**src/rtl/arb_pkg.sv**
```systemverilog
// Shared types and constants for the round-robin grant arbiter.
package arb_pkg;

    localparam int unsigned NUM_REQ = 4;
    localparam int unsigned ID_W    = 2;

    typedef enum logic [1:0] {
        IDLE    = 2'd0,
        GRANT   = 2'd1,
        RELEASE = 2'd2
    } arb_state_e;

    // First set request bit searching upward from last+1, wrapping around.
    // Returns last unchanged when no request is set.
    function automatic logic [ID_W-1:0] rr_pick(input logic [NUM_REQ-1:0] req,
                                                input logic [ID_W-1:0]    last);
        logic [ID_W-1:0] idx;
        logic            found;
        rr_pick = last;
        found   = 1'b0;
        for (int unsigned k = 1; k <= NUM_REQ; k++) begin
            idx = ID_W'(32'(last) + k);
            if (!found && req[idx]) begin
                rr_pick = idx;
                found   = 1'b1;
            end
        end
    endfunction

endpackage

```
**src/rtl/rr_grant_arbiter_if.sv**
```systemverilog
// Request/grant bundle between requesters (master) and the arbiter (slave).
interface rr_grant_arbiter_if;
    import arb_pkg::*;

    logic [NUM_REQ-1:0] req;
    logic [NUM_REQ-1:0] done;
    logic [NUM_REQ-1:0] gnt;
    logic [ID_W-1:0]    gnt_id;
    logic               busy;
    logic               timeout;

    modport master (
        output req, done,
        input  gnt, gnt_id, busy, timeout
    );

    modport slave (
        input  req, done,
        output gnt, gnt_id, busy, timeout
    );

endinterface

```
**src/rtl/grant_dec2to4.sv**
```systemverilog
// Enabled 2:4 one-hot decoder: turns the grant index into the grant vector.
module grant_dec2to4
    import arb_pkg::*;
(
    input  logic [ID_W-1:0]    in_i,
    input  logic               en_i,
    output logic [NUM_REQ-1:0] out_o
);

    // One-hot decode, all-zero when disabled
    always_comb begin
        out_o = '0;
        if (en_i) begin
            out_o[in_i] = 1'b1;
        end
    end

endmodule

```
**src/rtl/rr_grant_arbiter.sv**
```systemverilog
// Four-way round-robin grant arbiter with IDLE/GRANT/RELEASE FSM.
// The visible outputs (gnt, gnt_id, busy, timeout) are registered one cycle
// behind the FSM, so a request seen at edge n shows as a grant after edge n+1.
// Optional hold timeout is built only when ARB_TIMEOUT_EN is defined.
module rr_grant_arbiter
    import arb_pkg::*;
#(
    parameter int unsigned HOLD_MAX = 15
) (
    input logic               clk,
    input logic               rst_n,
    rr_grant_arbiter_if.slave arb
);

    arb_state_e      state_q, state_d;
    logic [ID_W-1:0] last_id_q, last_id_d;
    logic [ID_W-1:0] gnt_id_q;
    logic            busy_q;
    logic            any_req;
    logic            rel_now;
    logic            hold_hit;

    assign any_req = |arb.req;
    // Normal release: owner signals done or withdraws its request
    assign rel_now = arb.done[last_id_q] | ~arb.req[last_id_q];

`ifdef ARB_TIMEOUT_EN
    logic [7:0] hold_q, hold_d;
    logic       forced_q;
    logic       timeout_q;

    // Hit on the GRANT cycle whose increment would reach HOLD_MAX
    assign hold_hit = (state_q == GRANT) && ((hold_q + 8'd1) == 8'(HOLD_MAX));

    // Hold counter runs only in GRANT and sits at zero otherwise
    always_comb begin
        hold_d = 8'd0;
        if (state_q == GRANT) begin
            hold_d = hold_q + 8'd1;
        end
    end

    // Hold counter and timeout pulse, delayed to line up with visible RELEASE
    always_ff @(posedge clk or negedge rst_n) begin
        if (!rst_n) begin
            hold_q    <= 8'd0;
            forced_q  <= 1'b0;
            timeout_q <= 1'b0;
        end else begin
            hold_q    <= hold_d;
            forced_q  <= hold_hit & ~rel_now;
            timeout_q <= forced_q;
        end
    end

    assign arb.timeout = timeout_q;
`else
    logic [7:0] unused_hold_max;

    assign unused_hold_max = 8'(HOLD_MAX);
    assign hold_hit        = 1'b0;
    assign arb.timeout     = 1'b0;
`endif

    // Next-state and winner selection
    always_comb begin
        state_d   = state_q;
        last_id_d = last_id_q;
        unique case (state_q)
            IDLE, RELEASE: begin
                if (any_req) begin
                    state_d   = GRANT;
                    last_id_d = rr_pick(arb.req, last_id_q);
                end else begin
                    state_d = IDLE;
                end
            end
            GRANT: begin
                if (rel_now || hold_hit) begin
                    state_d = RELEASE;
                end
            end
            default: state_d = IDLE;
        endcase
    end

    // FSM state plus the registered output view, one cycle behind
    always_ff @(posedge clk or negedge rst_n) begin
        if (!rst_n) begin
            state_q   <= IDLE;
            last_id_q <= ID_W'(NUM_REQ - 1);
            gnt_id_q  <= '0;
            busy_q    <= 1'b0;
        end else begin
            state_q   <= state_d;
            last_id_q <= last_id_d;
            busy_q    <= (state_q == GRANT);
            if (state_q == GRANT) begin
                gnt_id_q <= last_id_q;
            end
        end
    end

    assign arb.gnt_id = gnt_id_q;
    assign arb.busy   = busy_q;

    grant_dec2to4 u_dec (
        .in_i  (gnt_id_q),
        .en_i  (busy_q),
        .out_o (arb.gnt)
    );

endmodule
```
**src/flat_wrapper.sv**
```systemverilog
// flat-port wrapper written by rule: the top's interface ports become plain ports
module rr_grant_arbiter_flat import arb_pkg::*;
#(
    parameter int unsigned HOLD_MAX = 15
)
  (clk, rst_n, arb_req, arb_done, arb_gnt, arb_gnt_id, arb_busy, arb_timeout);
  rr_grant_arbiter_if arb_i ();
  input logic clk;
  input logic rst_n;
  input wire logic [$bits(arb_i.req)-1:0] arb_req;
  input wire logic [$bits(arb_i.done)-1:0] arb_done;
  output wire logic [$bits(arb_i.gnt)-1:0] arb_gnt;
  output wire logic [$bits(arb_i.gnt_id)-1:0] arb_gnt_id;
  output wire logic [$bits(arb_i.busy)-1:0] arb_busy;
  output wire logic [$bits(arb_i.timeout)-1:0] arb_timeout;
  assign arb_i.req = arb_req;
  assign arb_i.done = arb_done;
  assign arb_gnt = arb_i.gnt;
  assign arb_gnt_id = arb_i.gnt_id;
  assign arb_busy = arb_i.busy;
  assign arb_timeout = arb_i.timeout;
  rr_grant_arbiter #(.HOLD_MAX(HOLD_MAX)) u_core (.clk(clk), .rst_n(rst_n), .arb(arb_i));
endmodule
```
**config.mk**
```make
export PLATFORM = asap7
export DESIGN_NAME = rr_grant_arbiter_flat
export DESIGN_NICKNAME = d
export VERILOG_FILES = /design/src/rtl/arb_pkg.sv /design/src/rtl/rr_grant_arbiter_if.sv /design/src/rtl/grant_dec2to4.sv /design/src/rtl/rr_grant_arbiter.sv /design/src/flat_wrapper.sv
export SDC_FILE = /design/constraint.sdc
export NUM_CORES = 1
export LEC_CHECK = 0
export ABC_AREA = 0
export BUFFER_PORTS_ARGS = -buffer_cell BUFx3_ASAP7_75t_R
export CORE_ASPECT_RATIO = 1.25
export CORE_UTILIZATION = 40
export CORNER = BC
export CTS_CLUSTER_DIAMETER = 15
export CTS_CLUSTER_SIZE = 28
export DETAILED_ROUTE_END_ITERATION = 6
export PLACE_DENSITY = 0.63
export SLEW_MARGIN = 20
export SYNTH_ARGS = -nofsm -noshare
export SYNTH_HDL_FRONTEND = slang
export SYNTH_HIERARCHICAL = 1
export SYNTH_MINIMUM_KEEP_SIZE = 0
export SYNTH_SLANG_ARGS = --single-unit
```
**constraint.sdc**
```tcl
# times in ps, capacitances in fF
create_clock -name clk -period 485 [get_ports clk]
set_clock_uncertainty 5 [all_clocks]
set_input_delay 0 -clock clk [delete_from_list [all_inputs] [get_ports clk]]
set_output_delay 0 -clock clk [all_outputs]
set_load 2 [all_outputs]
```
**asap7_excerpts/config.mk**
```make
# From asap7/config.mk (excerpt)
# A value set with ?= is a default, which the design's own settings replace.
export DONT_USE_CELLS          = *x1p*_ASAP7* *xp*_ASAP7*
export DONT_USE_CELLS          += SDF* ICG*
export MIN_ROUTING_LAYER       ?= M2
export MIN_CLK_ROUTING_LAYER   ?= M4
export MAX_ROUTING_LAYER       ?= M7
```
**asap7_excerpts/tech.lef**
```lef
# From asap7/lef/asap7_tech_1x_201209.lef (excerpt)
LAYER M2
  TYPE ROUTING ;
  DIRECTION HORIZONTAL ;
  WIDTH 0.018 ;
  PITCH 0.045 0.036 ;
END M2
LAYER M3
  TYPE ROUTING ;
  DIRECTION VERTICAL ;
  PITCH 0.036 ;
  WIDTH 0.018 ;
END M3
LAYER M4
  TYPE ROUTING ;
  DIRECTION HORIZONTAL ;
  PITCH 0.048 ;
  WIDTH 0.024 ;
END M4
LAYER M5
  TYPE ROUTING ;
  DIRECTION VERTICAL ;
  PITCH 0.048 ;
  WIDTH 0.024 ;
END M5
LAYER M6
  TYPE ROUTING ;
  DIRECTION HORIZONTAL ;
  PITCH 0.064 ;
  WIDTH 0.032 ;
END M6
LAYER M7
  TYPE ROUTING ;
  DIRECTION VERTICAL ;
  PITCH 0.064 ;
  WIDTH 0.032 ;
  TYPE ROUTING ;
  DIRECTION VERTICAL ;
END M7
# From asap7/lef/asap7sc7p5t_28_R_1x_220121a.lef (excerpt)
SITE asap7sc7p5t
  CLASS CORE ;
  SIZE 0.054 BY 0.270 ;
END asap7sc7p5t
```
**asap7_excerpts/setRC.tcl**
```tcl
# From asap7/setRC.tcl (excerpt)
# Resistance in kohm and capacitance in fF, per um of wire. Final timing uses extracted values instead.
set_layer_rc -layer M2 -resistance 4.62311E-02 -capacitance 1.84542E-01
set_layer_rc -layer M3 -resistance 3.63251E-02 -capacitance 1.53955E-01
set_layer_rc -layer M4 -resistance 2.03083E-02 -capacitance 1.89434E-01
set_layer_rc -layer M5 -resistance 1.93005E-02 -capacitance 1.71593E-01
set_layer_rc -layer M6 -resistance 1.18619E-02 -capacitance 1.76146E-01
set_layer_rc -layer M7 -resistance 1.25311E-02 -capacitance 1.47030E-01
set_wire_rc -signal -resistance 3.23151E-02 -capacitance 1.73323E-01
set_wire_rc -clock -resistance 5.13971E-02 -capacitance 1.44549E-01
```
**asap7_excerpts/cells.lib**
```liberty
/* Parts of the Liberty data used for synthesis and timing (excerpt, values as in the source).
   Cells: for some kinds of gate, the type with the most instances after synthesis (run 1). Some
   cells of the worst setup path after synthesis (run 1) are included. Some of that path's arcs have
   their delay table, with only the index points near the path's slews and loads. Where several
   tables fit an arc's edges, the slowest sets its delay; tables that set no delay on this path are
   left out. All files have the units and conditions of the first. Other cells, attributes and
   tables are omitted. */
/* asap7/lib/NLDM/asap7sc7p5t_AO_RVT_FF_nldm_211120.lib.gz */
library (asap7sc7p5t_AO_RVT_FF_nldm_211120) {
  delay_model : table_lookup;
  capacitive_load_unit (1,ff);
  leakage_power_unit : "1pW";
  time_unit : "1ps";
  voltage_unit : "1V";
  input_threshold_pct_fall : 50;
  input_threshold_pct_rise : 50;
  nom_temperature : 0;
  nom_voltage : 0.77;
  output_threshold_pct_fall : 50;
  output_threshold_pct_rise : 50;
  slew_lower_threshold_pct_fall : 10;
  slew_lower_threshold_pct_rise : 10;
  slew_upper_threshold_pct_fall : 90;
  slew_upper_threshold_pct_rise : 90;
  operating_conditions (PVT_0P77V_0C) {
    process : 1;
    temperature : 0;
    voltage : 0.77;
  }
  lu_table_template (delay_template_7x7_x1) {
    variable_1 : input_net_transition;
    variable_2 : total_output_net_capacitance;
  }
  cell (AO221x1_ASAP7_75t_R) {
    area : 0.1458;
    pin (Y) {
      direction : output;
      function : "(A1 * A2) + (B1 * B2) + (C)";
      max_capacitance : 46.08;
      timing () {
        related_pin : "A2";
        timing_sense : positive_unate;
        timing_type : combinational;
        when : "(A1 * B1 * !B2 * !C)";
        cell_fall (delay_template_7x7_x1) {
          index_1 ("5, 10, 20");
          index_2 ("0.72, 1.44, 2.88");
          values ( \
            "21.0933, 23.6517, 27.9157", \
            "22.137, 24.7101, 28.9707", \
            "23.9489, 26.5192, 30.7742" \
          );
        }
      }
    }
    pin (A1) {
      direction : input;
      capacitance : 0.524398;
    }
    pin (A2) {
      direction : input;
      capacitance : 0.490212;
    }
    pin (B1) {
      direction : input;
      capacitance : 0.570435;
    }
    pin (B2) {
      direction : input;
      capacitance : 0.537586;
    }
    pin (C) {
      direction : input;
      capacitance : 0.534412;
    }
  }
}
/* asap7/lib/NLDM/asap7sc7p5t_INVBUF_RVT_FF_nldm_220122.lib.gz */
library (asap7sc7p5t_INVBUF_RVT_FF_nldm_211120) {
  lu_table_template (delay_template_7x7_x1) {
    variable_1 : input_net_transition;
    variable_2 : total_output_net_capacitance;
  }
  cell (BUFx12f_ASAP7_75t_R) {
    area : 0.26244;
    pin (Y) {
      direction : output;
      function : "A";
      max_capacitance : 368.64;
      timing () {
        related_pin : "A";
        timing_sense : positive_unate;
        timing_type : combinational;
        cell_fall (delay_template_7x7_x1) {
          index_1 ("10, 20, 40, 80");
          index_2 ("5.76, 11.52");
          values ( \
            "13.8548, 15.603", \
            "16.8647, 18.6264", \
            "21.2243, 23.0763", \
            "27.3667, 29.3252" \
          );
        }
      }
    }
    pin (A) {
      direction : input;
      capacitance : 2.60175;
    }
  }
  cell (INVx1_ASAP7_75t_R) {
    area : 0.04374;
    leakage_power () {
      value : 32.6162;
    }
    pin (Y) {
      direction : output;
      function : "!A";
      max_capacitance : 46.08;
    }
    pin (A) {
      direction : input;
      capacitance : 0.683716;
    }
  }
}
/* asap7/lib/NLDM/asap7sc7p5t_SIMPLE_RVT_FF_nldm_211120.lib.gz */
library (asap7sc7p5t_SIMPLE_RVT_FF_nldm_250407) {
  lu_table_template (delay_template_7x7) {
    variable_1 : input_net_transition;
    variable_2 : total_output_net_capacitance;
  }
  cell (AND2x4_ASAP7_75t_R) {
    area : 0.1458;
    pin (Y) {
      direction : output;
      function : "(A * B)";
      max_capacitance : 184.32;
      timing () {
        related_pin : "A";
        timing_sense : positive_unate;
        timing_type : combinational;
        cell_fall (delay_template_7x7) {
          index_1 ("5, 10, 20");
          index_2 ("2.88, 5.76, 11.52");
          values ( \
            "14.2719, 16.503, 20.3198", \
            "15.9704, 18.202, 22.021", \
            "19.2737, 21.5035, 25.3264" \
          );
        }
      }
    }
    pin (A) {
      direction : input;
      capacitance : 1.12829;
    }
    pin (B) {
      direction : input;
      capacitance : 1.0873;
    }
  }
  cell (AND3x1_ASAP7_75t_R) {
    area : 0.08748;
    cell_leakage_power : 64.4823;
    leakage_power () {
      value : 64.4823;
    }
    pin (Y) {
      direction : output;
      function : "(A * B * C)";
      max_capacitance : 46.08;
    }
    pin (A) {
      direction : input;
      capacitance : 0.653322;
    }
    pin (B) {
      direction : input;
      capacitance : 0.612447;
    }
    pin (C) {
      direction : input;
      capacitance : 0.645417;
    }
  }
  cell (NAND2x1_ASAP7_75t_R) {
    area : 0.08748;
    pin (Y) {
      direction : output;
      function : "(!A) + (!B)";
      max_capacitance : 46.08;
      timing () {
        related_pin : "B";
        timing_sense : negative_unate;
        timing_type : combinational;
        cell_rise (delay_template_7x7) {
          index_1 ("10, 20, 40");
          index_2 ("0.72, 1.44");
          values ( \
            "7.80387, 9.91639", \
            "10.0462, 12.84", \
            "13.3297, 16.99" \
          );
        }
      }
    }
    pin (A) {
      direction : input;
      capacitance : 1.07898;
    }
    pin (B) {
      direction : input;
      capacitance : 1.08055;
    }
  }
  cell (XNOR2x1_ASAP7_75t_R) {
    area : 0.17496;
    pin (Y) {
      direction : output;
      function : "(A * B) + (!A * !B)";
      max_capacitance : 46.08;
      timing () {
        related_pin : "B";
        timing_sense : positive_unate;
        timing_type : combinational;
        when : "A";
        cell_rise (delay_template_7x7) {
          index_1 ("10, 20, 40");
          index_2 ("0.72, 1.44, 2.88");
          values ( \
            "15.2475, 16.6891, 19.1478", \
            "16.9695, 18.4264, 20.9045", \
            "19.5197, 21.0044, 23.5344" \
          );
        }
      }
    }
    pin (A) {
      direction : input;
      capacitance : 1.68122;
    }
    pin (B) {
      direction : input;
      capacitance : 1.69924;
    }
  }
}
/* asap7/lib/NLDM/asap7sc7p5t_SEQ_RVT_FF_nldm_220123.lib */
library (asap7sc7p5t_SEQ_RVT_FF_nldm_220123) {
  lu_table_template (delay_template_7x7) {
    variable_1 : input_net_transition;
    variable_2 : total_output_net_capacitance;
  }
  cell (DFFASRHQNx1_ASAP7_75t_R) {
    area : 0.37908;
    leakage_power () {
      value : 190.671;
    }
    pin (QN) {
      direction : output;
      function : "IQN";
      max_capacitance : 46.08;
      timing () {
        related_pin : "CLK";
        timing_sense : non_unate;
        timing_type : rising_edge;
        cell_fall (delay_template_7x7) {
          index_1 ("5, 10");
          index_2 ("2.88, 5.76");
          values ( \
            "46.7566, 56.3899", \
            "48.2945, 57.9249" \
          );
        }
      }
    }
    pin (CLK) {
      direction : input;
      capacitance : 0.503152;
    }
    pin (D) {
      direction : input;
      capacitance : 0.623429;
    }
    pin (RESETN) {
      direction : input;
      capacitance : 0.802909;
    }
    pin (SETN) {
      direction : input;
      capacitance : 1.16446;
    }
    ff (IQN,IQNN) {
      clear : "!SETN";
      clocked_on : "CLK";
      next_state : "!D";
      preset : "!RESETN";
    }
  }
}
```
; Use of the excerpt's cells after synthesis (run 1)
[synth_cells_by_type]
columns = cell_type, count, area_um2
row1 = INVx1, 11, 0.481
row2 = DFFASRHQNx1, 7, 2.654
row3 = AND3x1, 5, 0.437
row4 = NAND2x1, 4, 0.350
row5 = AO221x1, 3, 0.437
row6 = AND2x4, 2, 0.292
row7 = BUFx12f, 1, 0.262
row8 = XNOR2x1, 1, 0.175
row9 = other types (16), 35, 3.222
row10 = all cells, 69, 8.311

; Worst setup path after synthesis (run 1), arc by arc
; OpenSTA, ideal clock, no wires.
[synth_launch]
path_type = flip-flop to flip-flop
launch_clk_at_ps = 0.0
[synth_path_arcs]
columns = cell_type, arc, edge_in_out, input_slew_ps, output_load_fF, arc_delay_ps, out_arrival_ps
row1 = DFFASRHQNx1, CLK -> QN, rise -> fall, 0.0, 3.83, 48.4, 48.4
row2 = BUFx12f, A -> Y, fall -> fall, 31.4, 10.00, 20.7, 69.1
row3 = AND2x4, A -> Y, fall -> fall, 9.4, 0.49, 13.9, 83.0
row4 = AO221x1, A2 -> Y, fall -> fall, 4.3, 1.08, 22.2, 105.2
row5 = NAND2x1, B -> Y, fall -> rise, 10.6, 0.65, 7.7, 113.0
row6 = AND3x2, A -> Y, rise -> rise, 10.1, 1.68, 21.6, 134.6
row7 = XNOR2x1, B -> Y, rise -> rise, 11.1, 0.62, 15.2, 149.8
[synth_path_end]
t_arrival_ps = 149.8
required_ps = 465.0
setup_slack_ps = 315.2

==> impl_results.md, run 1 <==
* Area of the multi-input gates at 4.43 µm²
* FFs w/ async S/R, synth at 100%
* Clock tree buffer depth at 2
* RePlAce Congestion at 0.490
* Crit-path cells: AND2x2, AO221x1, NAND2x1, AND3x2, XNOR2x1
* Clock latency on the worst-skew pair at 27 ps
* Wire length per cell at about 1.2 µm
* Syn Std Cell Area at 8.31 µm²
* WHS at 8.75 ps
* Area after DPL at 10.5 µm²
* Drt drc at 0
* # nets final at 107
* Hold WC Path Type: in -> async
* CORE AREA at between 15 and 20 µm²
* ANT nets after route at 0
* Layout fillers at 130
* Average size of a mapped cell at 0.120 µm²
* Design Power at 0.173 mW
* Pin count of the biggest net entering global routing at 13
* Top delay family on crit path: flip-flops
* FF/Latch Area at 2.65 µm²
* Crit end category: flip-flop
* Yosys Warn Count at 34
* Ys flop type: DFFASRHQNx1
* H-Tree Depth at 1
* Resized cells post-CTS at 0
* Slowest cell delay on critical path at 75 ps
* Clock sink total at 7
* CP Buf/Inv Count at 0
* M4 routed wirelength at around 18 µm
* Total Die Area at approximately 43 µm²
* Seq/Total Area, Yosys at 31.9%
* Cell Count, Final, Fillers Out at 132
* Period utilization at 40.8%
* Power density cells at 15500 nW/µm²
* Critical setup path kind: reg -> reg
* Most frequent cells after synthesis: INVx1, DFFASRHQNx1, AND3x1, NOR2x1
* Netlist cell types at 24
* Tot GR Track Use at 5.17%
* Synth Register Bits at 7
* Hpwl dp at 125 µm
* Max-cap viol count at 0
* First-pass GRT wire length at 281 µm
* Routed WL at 155 µm
* Total number of vias at around 650
* Post-synth top area share at 31.9%
* VDD IR max at 3920 µV
* Crit path time final at between 150 and 200 ps
* M2 WL at 46 µm
* Critical Path Slowest Stage Cell: DFFASRHQNx1
* # diodes at 0
* CP Max Fanout at 12
* P_leak at approximately 6.0 nW
* TritonCTS clock tree: built
* CP startpoint kind: flip-flop
* Fraction of final layout cells sized beyond drive strength 1 at 44.8%
* Critical path required time at approximately 500 ps
* FMAX at between 5000 and 6000 MHz
* Die Width at 6.08 µm
* Rows at 18
* Synth top area cells: DFFASRHQNx1, INVx1, AND3x1, AO221x1, NOR2x1
* Worst rel slew slack at 72.9%
* RSZ-0062 raised after global routing: no
* M3 routed WL at 84 µm
* Hold Vio Cnt, Final at 0
* CTS buffer count at 3
* Input/output buffers at 16
* # IOs at 18
* Status: completed
* Die H at 7.10 µm
* Syn-to-layout area delta at 33.9%
* Slew Viols, Final at 0
* Clock Pin Slew Worst Setup and Hold Paths at approximately 11 ps
* Post-Synthesis Cells at 69
* Total grt overflow at 0
* Top-count cell post-synth: INVx1
* Drt initial violations at 5
* Post-CTS setup buffers at 0
* Worst slew pin tran at 86.8 ps
* Design area at approximately 11 µm²
* Worst Path Arrival at 206 ps
* Area leader, netlist: DFFASRHQNx1
* Starting Density at 42.2%
* Setup-failing EPs final at 0
* Pre-antenna DRT Iters at 2
* CTS hold repair buffers at 4
* Vias in the first global route at 667
* Setup_tns at 0 ps
* Root Buffer: BUFx2
* DR vias/cell at 4.92
* Post-Place Cells at 124
-- flip-flops by register name, summed over array words and instances (netlist names) --
name	flops
u_core/state_q	2
u_core/last_id_q	2
u_core/arb.busy	1
u_core/arb.gnt_id	2
-- worst paths after layout --
kind,start,to,slack (ps),cells past startpoint
worst max-delay path,u_core/last_id_q[0],u_core/last_id_q[0],287,5
worst min register to register,u_core/state_q[1],u_core/arb.busy,42,1
min in group clk,arb_req[1],u_core/last_id_q[0],10,5
worst min-delay path,rst_n,u_core/arb.gnt_id[0],9,5
worst max register to register,u_core/last_id_q[0],u_core/last_id_q[0],287,5
max in group asynchronous,rst_n,u_core/last_id_q[0],444,5
-- worst min-delay path: cells and delay by family --
kind	cells	cell delay (ps)
buf+inv	5	63
-- cell type report --
class	instances	area share [%]
well taps	36	9.44
tie cells	8	3.15
multi-input cells	43	39.8
clock buffers	4	2.62
flip-flops and latches	7	23.9
repair buffers	20	15.2
inverters	14	5.90
-- cell usage in the layout, fill, tap and decap left out, types with 2 or more instances in the layout --
cell,instances
BUFx3,16
AND2x4,2
NAND2x1,4
AND3x1,5
INVx2,3
AO221x1,3
OA211x2,2
TIEHIx1,7
INVx1,11
OR4x1,3
AND2x2,4
OA21x2,3
DFFASRHQNx1,7
OR3x1,2
AND3x2,4
AOI21x1,2
NOR2x1,5
BUFx2,8
-- kinds of logic after synthesis --
group,after synthesis,synth area share (%)
buffers and inverters,17,13.7
XOR/XNOR,1,2.11
AO/OA/AOI/OAI,12,17.0
AND/OR/NAND/NOR,30,34.2
other,2,1.05
flip-flops,7,31.9
-- power by group --
| group | switching (mW) | internal [mW] |
|---|---|---|
| Sequential | 0.0143 | 0.0393 |
| Clock | 0.00786 | 0.0108 |
| Combinational | 0.0465 | 0.0539 |
-- routing by layer --
layer | GRT usage (%) | part of all wire [%] | vias up
M1 | - | - | 270
M2 | 9.24 | 30 | 349
M3 | 10.5 | 54 | 26
M4 | 2.35 | 12 | 4
M5 | 3.28 | 3.9 | 0
M6 | 0 | 0 | 0
M7 | 0 | 0 | -
-- per-stage QoR --
stage               worst slack [ps]  utilization (%)
finish                           287             56.5
global route                     283             56.5
CTS                              288             56.5
detailed placement               289             53.6
global placement                 291             53.6
floorplan                        315                -
No activity file was read; power rests on OpenSTA's default activity.
==> run 2: changes to the inputs <==
==> constraint.sdc (replaced) <==
# times in ps, capacitances in fF
create_clock -name clk -period 200 [get_ports clk]
set_clock_uncertainty 5 [all_clocks]
set_input_delay 0 -clock clk [delete_from_list [all_inputs] [get_ports clk]]
set_output_delay 0 -clock clk [all_outputs]
set_load 2 [all_outputs]
==> impl_results.md, run 2 (synthesized netlist as in run 1, its figures left out) <==
* Cell Count, Final, Fillers Out at 133 (+0.76%)
* Reg2reg path depth at 6 (+1)
* Hold WC Path Type: in -> async
* # diodes at 0 (unchanged)
* Crit Reg-Reg Endpoint: u_core/last_id_q[0]
* # IOs at 18 (unchanged)
* RSZ-0062 raised after global routing: no
* Most frequent cells in the layout: BUFx3, INVx1, BUFx2
* Commonest non-fill, non-tap cell in the layout: BUFx3
* TritonCTS clock tree: built
* CP Max Fanout at 12 (unchanged)
* DR vias/cell at 4.91 (-0.14%)
* Clock sink total at 7 (unchanged)
* Hpwl dp at 124 µm (-1.1%)
* Pre-antenna DRT Iters at 2 (unchanged)
* Period utilization at 84.9% (+44 points)
* Vias in the first global route at 639 (-4.2%)
* Design area at 11.3 µm² (+1.3%)
* Post-Place Cells at 125 (+0.81%)
* WHS at 8.57 ps (-0.177 ps)
* P_leak at 6.16 nW (+2.2%)
* Power density cells at 37800 nW/µm² (+140%)
* Area of the multi-input gates at 4.43 µm² (unchanged)
* Routing usage on M4 at 1.74% (-0.61 points)
* CP startpoint: u_core/last_id_q[0]
* Total Die Area at 43.1 µm² (unchanged)
* Syn-to-layout area delta at 35.6%
* First-pass GRT wire length at 263 µm (-6.4%)
* Top delay family on crit path: simple AND/OR/NAND/NOR gates
* FMAX at 5890 MHz (+17%)
* Layout fillers at 120 (-7.7%)
* Worst slew pin tran at 50.6 ps (-36.2 ps)
* CP Buf/Inv Count at 1 (+1)
* H-Tree Depth at 1 (unchanged)
* Drt initial violations at 8 (+3)
* Total grt overflow at 0 (unchanged)
* Rows at 18 (unchanged)
* Crit end category: flip-flop
* ANT nets after route at 0 (unchanged)
* Total number of vias at 653 (+0.62%)
* RePlAce Congestion at 0.504 (+2.8%)
* Die Width at 6.08 µm (unchanged)
* Fraction of final layout cells sized beyond drive strength 1 at 45.4% (+0.57 points)
* VDD IR max at 10200 µV (+160%)
* Worst rel slew slack at 84.2% (+11 points)
* Status: completed
* Clock Pin Slew Worst Setup and Hold Paths at 11 ps (about the same)
* Worst Path Arrival at 179 ps (-28 ps)
* FF/Latch Area at 2.65 µm² (unchanged)
* Area after DPL at 10.7 µm² (+1.4%)
* M2 WL at 50 µm (+8.7%)
* Worst reg-to-reg setup slack at 30 ps (-257 ps)
* Slew Viols, Final at 0 (unchanged)
* Root Buffer: BUFx2
* M4 routed wirelength at 13 µm (-28%)
* Critical path required time at 209 ps (-285 ps)
* Clock tree buffer depth at 2 (unchanged)
* Crit-path cells: BUFx6f, AND2x2, AO221x1, NAND2x1, AND3x2, XNOR2x1
* # nets final at 108 (+0.93%)
* M3 global-route usage at 10.2% (-0.30 points)
* CORE AREA at 19.7 µm² (unchanged)
* Die H at 7.10 µm (unchanged)
* Critical Path End: u_core/last_id_q[0]
* Setup_tns at 0 ps (unchanged)
* Drt drc at 0 (unchanged)
* Pin count of the biggest net entering global routing at 13 (unchanged)
* Reg-to-Reg Start: u_core/last_id_q[0]
* Slowest cell delay on critical path at 42 ps (-33 ps)
* Resized cells post-CTS at 0 (unchanged)
* Starting Density at 42.2% (unchanged)
* Max-cap viol count at 0 (unchanged)
* Critical setup path kind: reg -> reg
* CTS buffer count at 3 (unchanged)
* GRT M2 Usage at 8.86% (-0.39 points)
* Tot GR Track Use at 4.82% (-0.35 points)
* Worst path depth at 6 (+1)
* Clock latency on the worst-skew pair at 27 ps (about the same)
* Critical Path Slowest Stage Cell: DFFASRHQNx1
* Wire length per cell at 1.11 µm (-5.9%)
* Routed WL at 147 µm (-5.2%)
* CP startpoint kind: flip-flop
* Grt peak-use layer: M3
* Input/output buffers at 16 (unchanged)
* Crit path time final at 170 ps (-28.1 ps)
* M3 routed WL at 77 µm (-8.3%)
* Setup-failing EPs final at 0 (unchanged)
* Hold Vio Cnt, Final at 0 (unchanged)
-- run 2: changes by cell type in the layout (fill, tap and decap cells not counted), sizes merged --
cell and delta:
BUF +1
-- run 2: where the power goes --
group / total, mW / switching (mW) / internal, mW
Sequential: 0.113 / 0.0178 / 0.0952
Combinational: 0.269 / 0.130 / 0.139
Clock: 0.0449 / 0.0186 / 0.0263
Total: 0.426 / 0.166 / 0.260
-- run 2: layer usage --
metal  part of all wire, %  up-vias
M3                      52       27
M1                       -      274
M2                      34      347
M6                       0        0
M7                       0        -
M4                     8.8        5
M5                     3.4        0
-- run 2: area by class of cell --
| class | count | share of cell area [%] |
|---|---|---|
| repair buffers | 21 | 16.3 |
| well taps | 36 | 9.31 |
| tie cells | 8 | 3.10 |
| flip-flops and latches | 7 | 23.5 |
| inverters | 14 | 5.82 |
| multi-input cells | 43 | 39.3 |
| clock buffers | 4 | 2.59 |
-- run 2: timing repair --
action / CTS / global route
hold buffers: 4 / 0
setup buffers: 0 / 0
hold endpoints to repair: 7 / 0
-- run 2: how the worst min path moves through the flow --
stage / start / to / depth (start not counted)
finish: rst_n / u_core/arb.gnt_id[0] / 5
global route: arb_req[1] / u_core/last_id_q[0] / 5
CTS: rst_n / u_core/arb.gnt_id[0] / 5
detailed placement: rst_n / u_core/last_id_q[1] / 1
global placement: rst_n / u_core/last_id_q[1] / 1
floorplan: rst_n / u_core/last_id_q[0] / 0
-- run 2: metrics by stage --
stage	utilization (%)	setup WS (ps)	power [mW]
after floorplan	-	30.2	0.340
after global placement	54.3	33.0	0.381
after detailed placement	54.3	32.8	0.383
after CTS	57.3	31.1	0.430
after global routing	57.3	27.1	0.443
final	57.3	30.3	0.426
-- run 2: worst reg2reg max path, stage delays in order (launching register included) --
cell	delay, ps
DFFASRHQNx1	42
BUFx6f	20
AND2x2	20
AO221x1	23
NAND2x1	10
AND3x2	22
XNOR2x1	16
==> run 3: changes to the inputs <==
--- a/config.mk
+++ b/config.mk
@@ -5,7 +5,7 @@
 export SDC_FILE = /design/constraint.sdc
 export NUM_CORES = 1
 export LEC_CHECK = 0
-export ABC_AREA = 0
+export ABC_AREA = 1
 export BUFFER_PORTS_ARGS = -buffer_cell BUFx3_ASAP7_75t_R
 export CORE_ASPECT_RATIO = 1.25
 export CORE_UTILIZATION = 40
@@ -13,7 +13,7 @@
 export CTS_CLUSTER_DIAMETER = 15
 export CTS_CLUSTER_SIZE = 28
 export DETAILED_ROUTE_END_ITERATION = 6
-export PLACE_DENSITY = 0.63
+export PLACE_DENSITY = 0.61
 export SLEW_MARGIN = 20
 export SYNTH_ARGS = -nofsm -noshare
 export SYNTH_HDL_FRONTEND = slang
==> constraint.sdc (replaced) <==
# times in ps, capacitances in fF
create_clock -name clk -period 170 [get_ports clk]
set_clock_uncertainty 5 [all_clocks]
set_input_delay 0 -clock clk [delete_from_list [all_inputs] [get_ports clk]]
set_output_delay 0 -clock clk [all_outputs]
set_load 2 [all_outputs]
==> impl_results.md, run 3 <==
* Status: finished, violations left
* Failing checks: negative setup slack
* Input/output buffers at 16 (unchanged)
* Reg-to-Reg Start: u_core/last_id_q[0]
* Hold path endpoint: u_core/state_q[0]
* Max-cap viol count at 0 (unchanged)
* Design Power at 1.01 mW (+140%)
* GRT M2 Usage at 11.3% (+2.5 points)
* Clock sink total at 7 (unchanged)
* Wire length per cell at 1.04 µm (-6.2%)
* Post-synthesis adder-cell area fraction at 0% (unchanged)
* Grt peak-use layer: M2
* Power share of the clock group at 5.2% (-5.3 points)
* FMAX at 5380 MHz (-8.7%)
* M3 global-route usage at 11.0% (+0.80 points)
* # nets final at 157 (+45%)
* Worst rel slew slack at 87.5% (+3.3 points)
* Critical setup path kind: reg -> reg
* VDD IR max at 21000 µV (+110%)
* Clock latency on the worst-skew pair at 27 ps (about the same)
* Post-Place Cells at 175 (+40%)
* Simple-gate share of the synthesized area at 40.3% (+6.1 points)
* Complex-gate fraction of the synthesized area at 19.3% (+2.3 points)
* CTS buffer count at 3 (unchanged)
* Worst reg-to-reg setup slack at -16 ps (-46 ps)
* TritonCTS clock tree: built
* Synth top area cells: DFFASRHQNx1, NOR2x1, OAI21x1, NAND2x2, INVx1
* Pre-antenna DRT Iters at 2 (unchanged)
* Total number of vias at 859 (+32%)
* Crit end category: flip-flop
* Post-Synthesis Cells at 95 (+38%)
* Vias in the first global route at 884 (+38%)
* Worst Path Arrival at 195 ps (+16 ps)
* CP Max Fanout at 8 (-4)
* Setup-failing EPs final at 2 (+2)
* Most frequent cells in the layout: BUFx3, INVx1, NOR2x1
* Total grt overflow at 0 (unchanged)
* Fraction of final layout cells sized beyond drive strength 1 at 48.6% (+3.3 points)
* Worst slew pin tran at 40.0 ps (-10.6 ps)
* Clock Pin Slew Worst Setup and Hold Paths at 11 ps (about the same)
* Sw frac at 47.6% (+8.6 points)
* Tot GR Track Use at 5.03% (+0.21 points)
* Pin count of the biggest net entering global routing at 9 (-4)
* Yosys Warn Count at 34 (unchanged)
* RePlAce Congestion at 0.501 (-0.44%)
* # IOs at 18 (unchanged)
* Hold Vio Cnt, Final at 0 (unchanged)
* Sw power at 0.482 mW (+190%)
* Routed WL at 195 µm (+33%)
* Syn-to-layout area delta at 50.7%
* Worst setup margin at -15.9 ps (-46.1 ps)
* Commonest non-fill, non-tap cell in the layout: BUFx3
* Layout fillers at 164 (+37%)
* Syn Std Cell Area at 10.9 µm² (+32%)
* CORE AREA at 26.3 µm² (+34%)
* DR vias/cell at 4.57 (-6.9%)
* FFs w/ async S/R, synth at 100% (unchanged)
* Rows at 21 (+3)
* Hold_sp: arb_done[2]
* Power density cells at 61400 nW/µm² (+62%)
* Critical path required time at 179 ps (-30 ps)
* Most frequent cells after synthesis: INVx1, NOR2x1, OAI21x1
* Crit Reg-Reg Endpoint: u_core/last_id_q[0]
* H-Tree Depth at 1 (unchanged)
* WHS at 2.07 ps (-6.50 ps)
* ANT nets after route at 0 (unchanged)
* Average size of a mapped cell at 0.115 µm² (-4.4%)
* First-pass GRT wire length at 346 µm (+32%)
* Setup_tns at -28.0 ps (-28.0 ps)
* Crit path time final at 186 ps (+16.1 ps)
* Final core utilization at 62.6% (+5.3 points)
* RSZ-0062 raised after global routing: yes
* CP startpoint kind: flip-flop
* Netlist cell types at 24 (unchanged)
* CP startpoint: u_core/last_id_q[0]
* Period utilization at 109% (+24 points)
* Starting Density at 41.5% (-0.70 points)
* Slew Viols, Final at 0 (unchanged)
* Hold WC Path Type: in -> reg
* Drt drc at 0 (unchanged)
* Total Die Area at 52.4 µm² (+21%)
* Root Buffer: BUFx2
* Clock tree buffer depth at 2 (unchanged)
* Post-synth top area share at 24.3% (-7.7 points)
* Die H at 7.85 µm (+11%)
* # diodes at 0 (unchanged)
* WHS Path Cells at 4
* Seq/Total Area, Yosys at 24.3% (-7.7 points)
* Main combinational cell family by area after synthesis: simple AND/OR/NAND/NOR gates
* Hpwl dp at 175 µm (+42%)
* Sequential Power Share at 12.9% (-14 points)
* Synth Register Bits at 7 (unchanged)
* Area leader, netlist: DFFASRHQNx1
* Internal at 0.530 mW (+100%)
* P_leak at 9.59 nW (+56%)
* Ys flop type: DFFASRHQNx1
* Comb pwr share at 81.9% (+19 points)
* Xor/xnor share of the synthesized area at 3.20% (+1.1 points)
* Die Width at 6.68 µm (+9.9%)
* Drt initial violations at 7 (-1)
* Reg2reg path depth at 9 (+3)
* Cell Count, Final, Fillers Out at 188 (+41%)
* Routing usage on M4 at 0.331% (-1.4 points)
## run 3: changes by cell type after synthesis, moves of 3 or more
cell	change
AND3x2	-4
AO21x1	+3
AO221x1	-3
INVx1	+4
NAND2x1	+3
NAND2x2	+7
NOR2x1	+10
NOR2x2	+3
OAI21x1	+9
## run 3: layer usage
layer | routed length (µm) | part of all wire [%] | vias up
M1 | - | - | 377
M2 | 77 | 39 | 449
M3 | 103 | 53 | 26
M4 | 8 | 4.1 | 7
M5 | 6 | 3.1 | 0
M6 | 0 | 0 | 0
M7 | 0 | 0 | -
## run 3: logic make-up after synthesis
kind of cell    count (synthesis)
simple gates                   42
flops                           7
buf+inv                        23
xor+xnor                        2
other cells                     2
compound gates                 19
## run 3: worst max-delay path by stage
stage / endpoint / cells past startpoint
floorplan: u_core/last_id_q[0] / 9
global placement: u_core/last_id_q[0] / 7
detailed placement: u_core/last_id_q[0] / 9
CTS: u_core/last_id_q[0] / 9
global route: u_core/last_id_q[0] / 9
finish: u_core/last_id_q[0] / 9
## run 3: critical path, stage by stage (launching register included)
cell and delay (ps):
DFFASRHQNx1 43, BUFx6f 19, BUFx6f 15, AND2x4 16, OAI21x1 10, NAND2x2 17
NOR2x2 11, AOI21x1 13, NAND3x1 12, NAND2x2 10
## run 3: timing repair
item                       CTS  global route
pin swaps                   10             0
setup buffers                3             0
resized for setup            2             2
hold buffers                 6             0
setup endpoints to repair    3             4
hold endpoints to repair     8             0
## run 3: area by class of cell
cell class / instances / area [µm²] / share of cell area, %
Multi-Input combinational cell: 63 / 6.93 / 42.0
Sequential cell: 7 / 2.65 / 16.1
Timing Repair Buffer: 44 / 4.05 / 24.6
Tap cell: 42 / 1.22 / 7.43
Inverter: 20 / 0.977 / 5.93
Tie cell: 8 / 0.350 / 2.12
Clock buffer: 4 / 0.292 / 1.77
## run 3: per-stage QoR
| stage | area [µm²] | worst slack [ps] |
|---|---|---|
| 2_1_floorplan | 11.2 | -18.8 |
| 3_3_place_gp | 15.4 | -16.7 |
| 3_5_place_dp | 15.4 | -17.5 |
| 4_1_cts | 16.4 | -16.0 |
| 5_1_grt | 16.5 | -22.8 |
| 6_report | 16.5 | -15.9 |
## run 3: power groups by stage
stage / clock network, mW / logic [mW] / registers (mW)
6_report: 0.0528 / 0.829 / 0.130
2_1_floorplan: 0 / 0.581 / 0.132
3_3_place_gp: 0 / 0.798 / 0.132
4_1_cts: 0.0531 / 0.831 / 0.131
3_5_place_dp: 0 / 0.802 / 0.133
5_1_grt: 0.0546 / 0.870 / 0.132
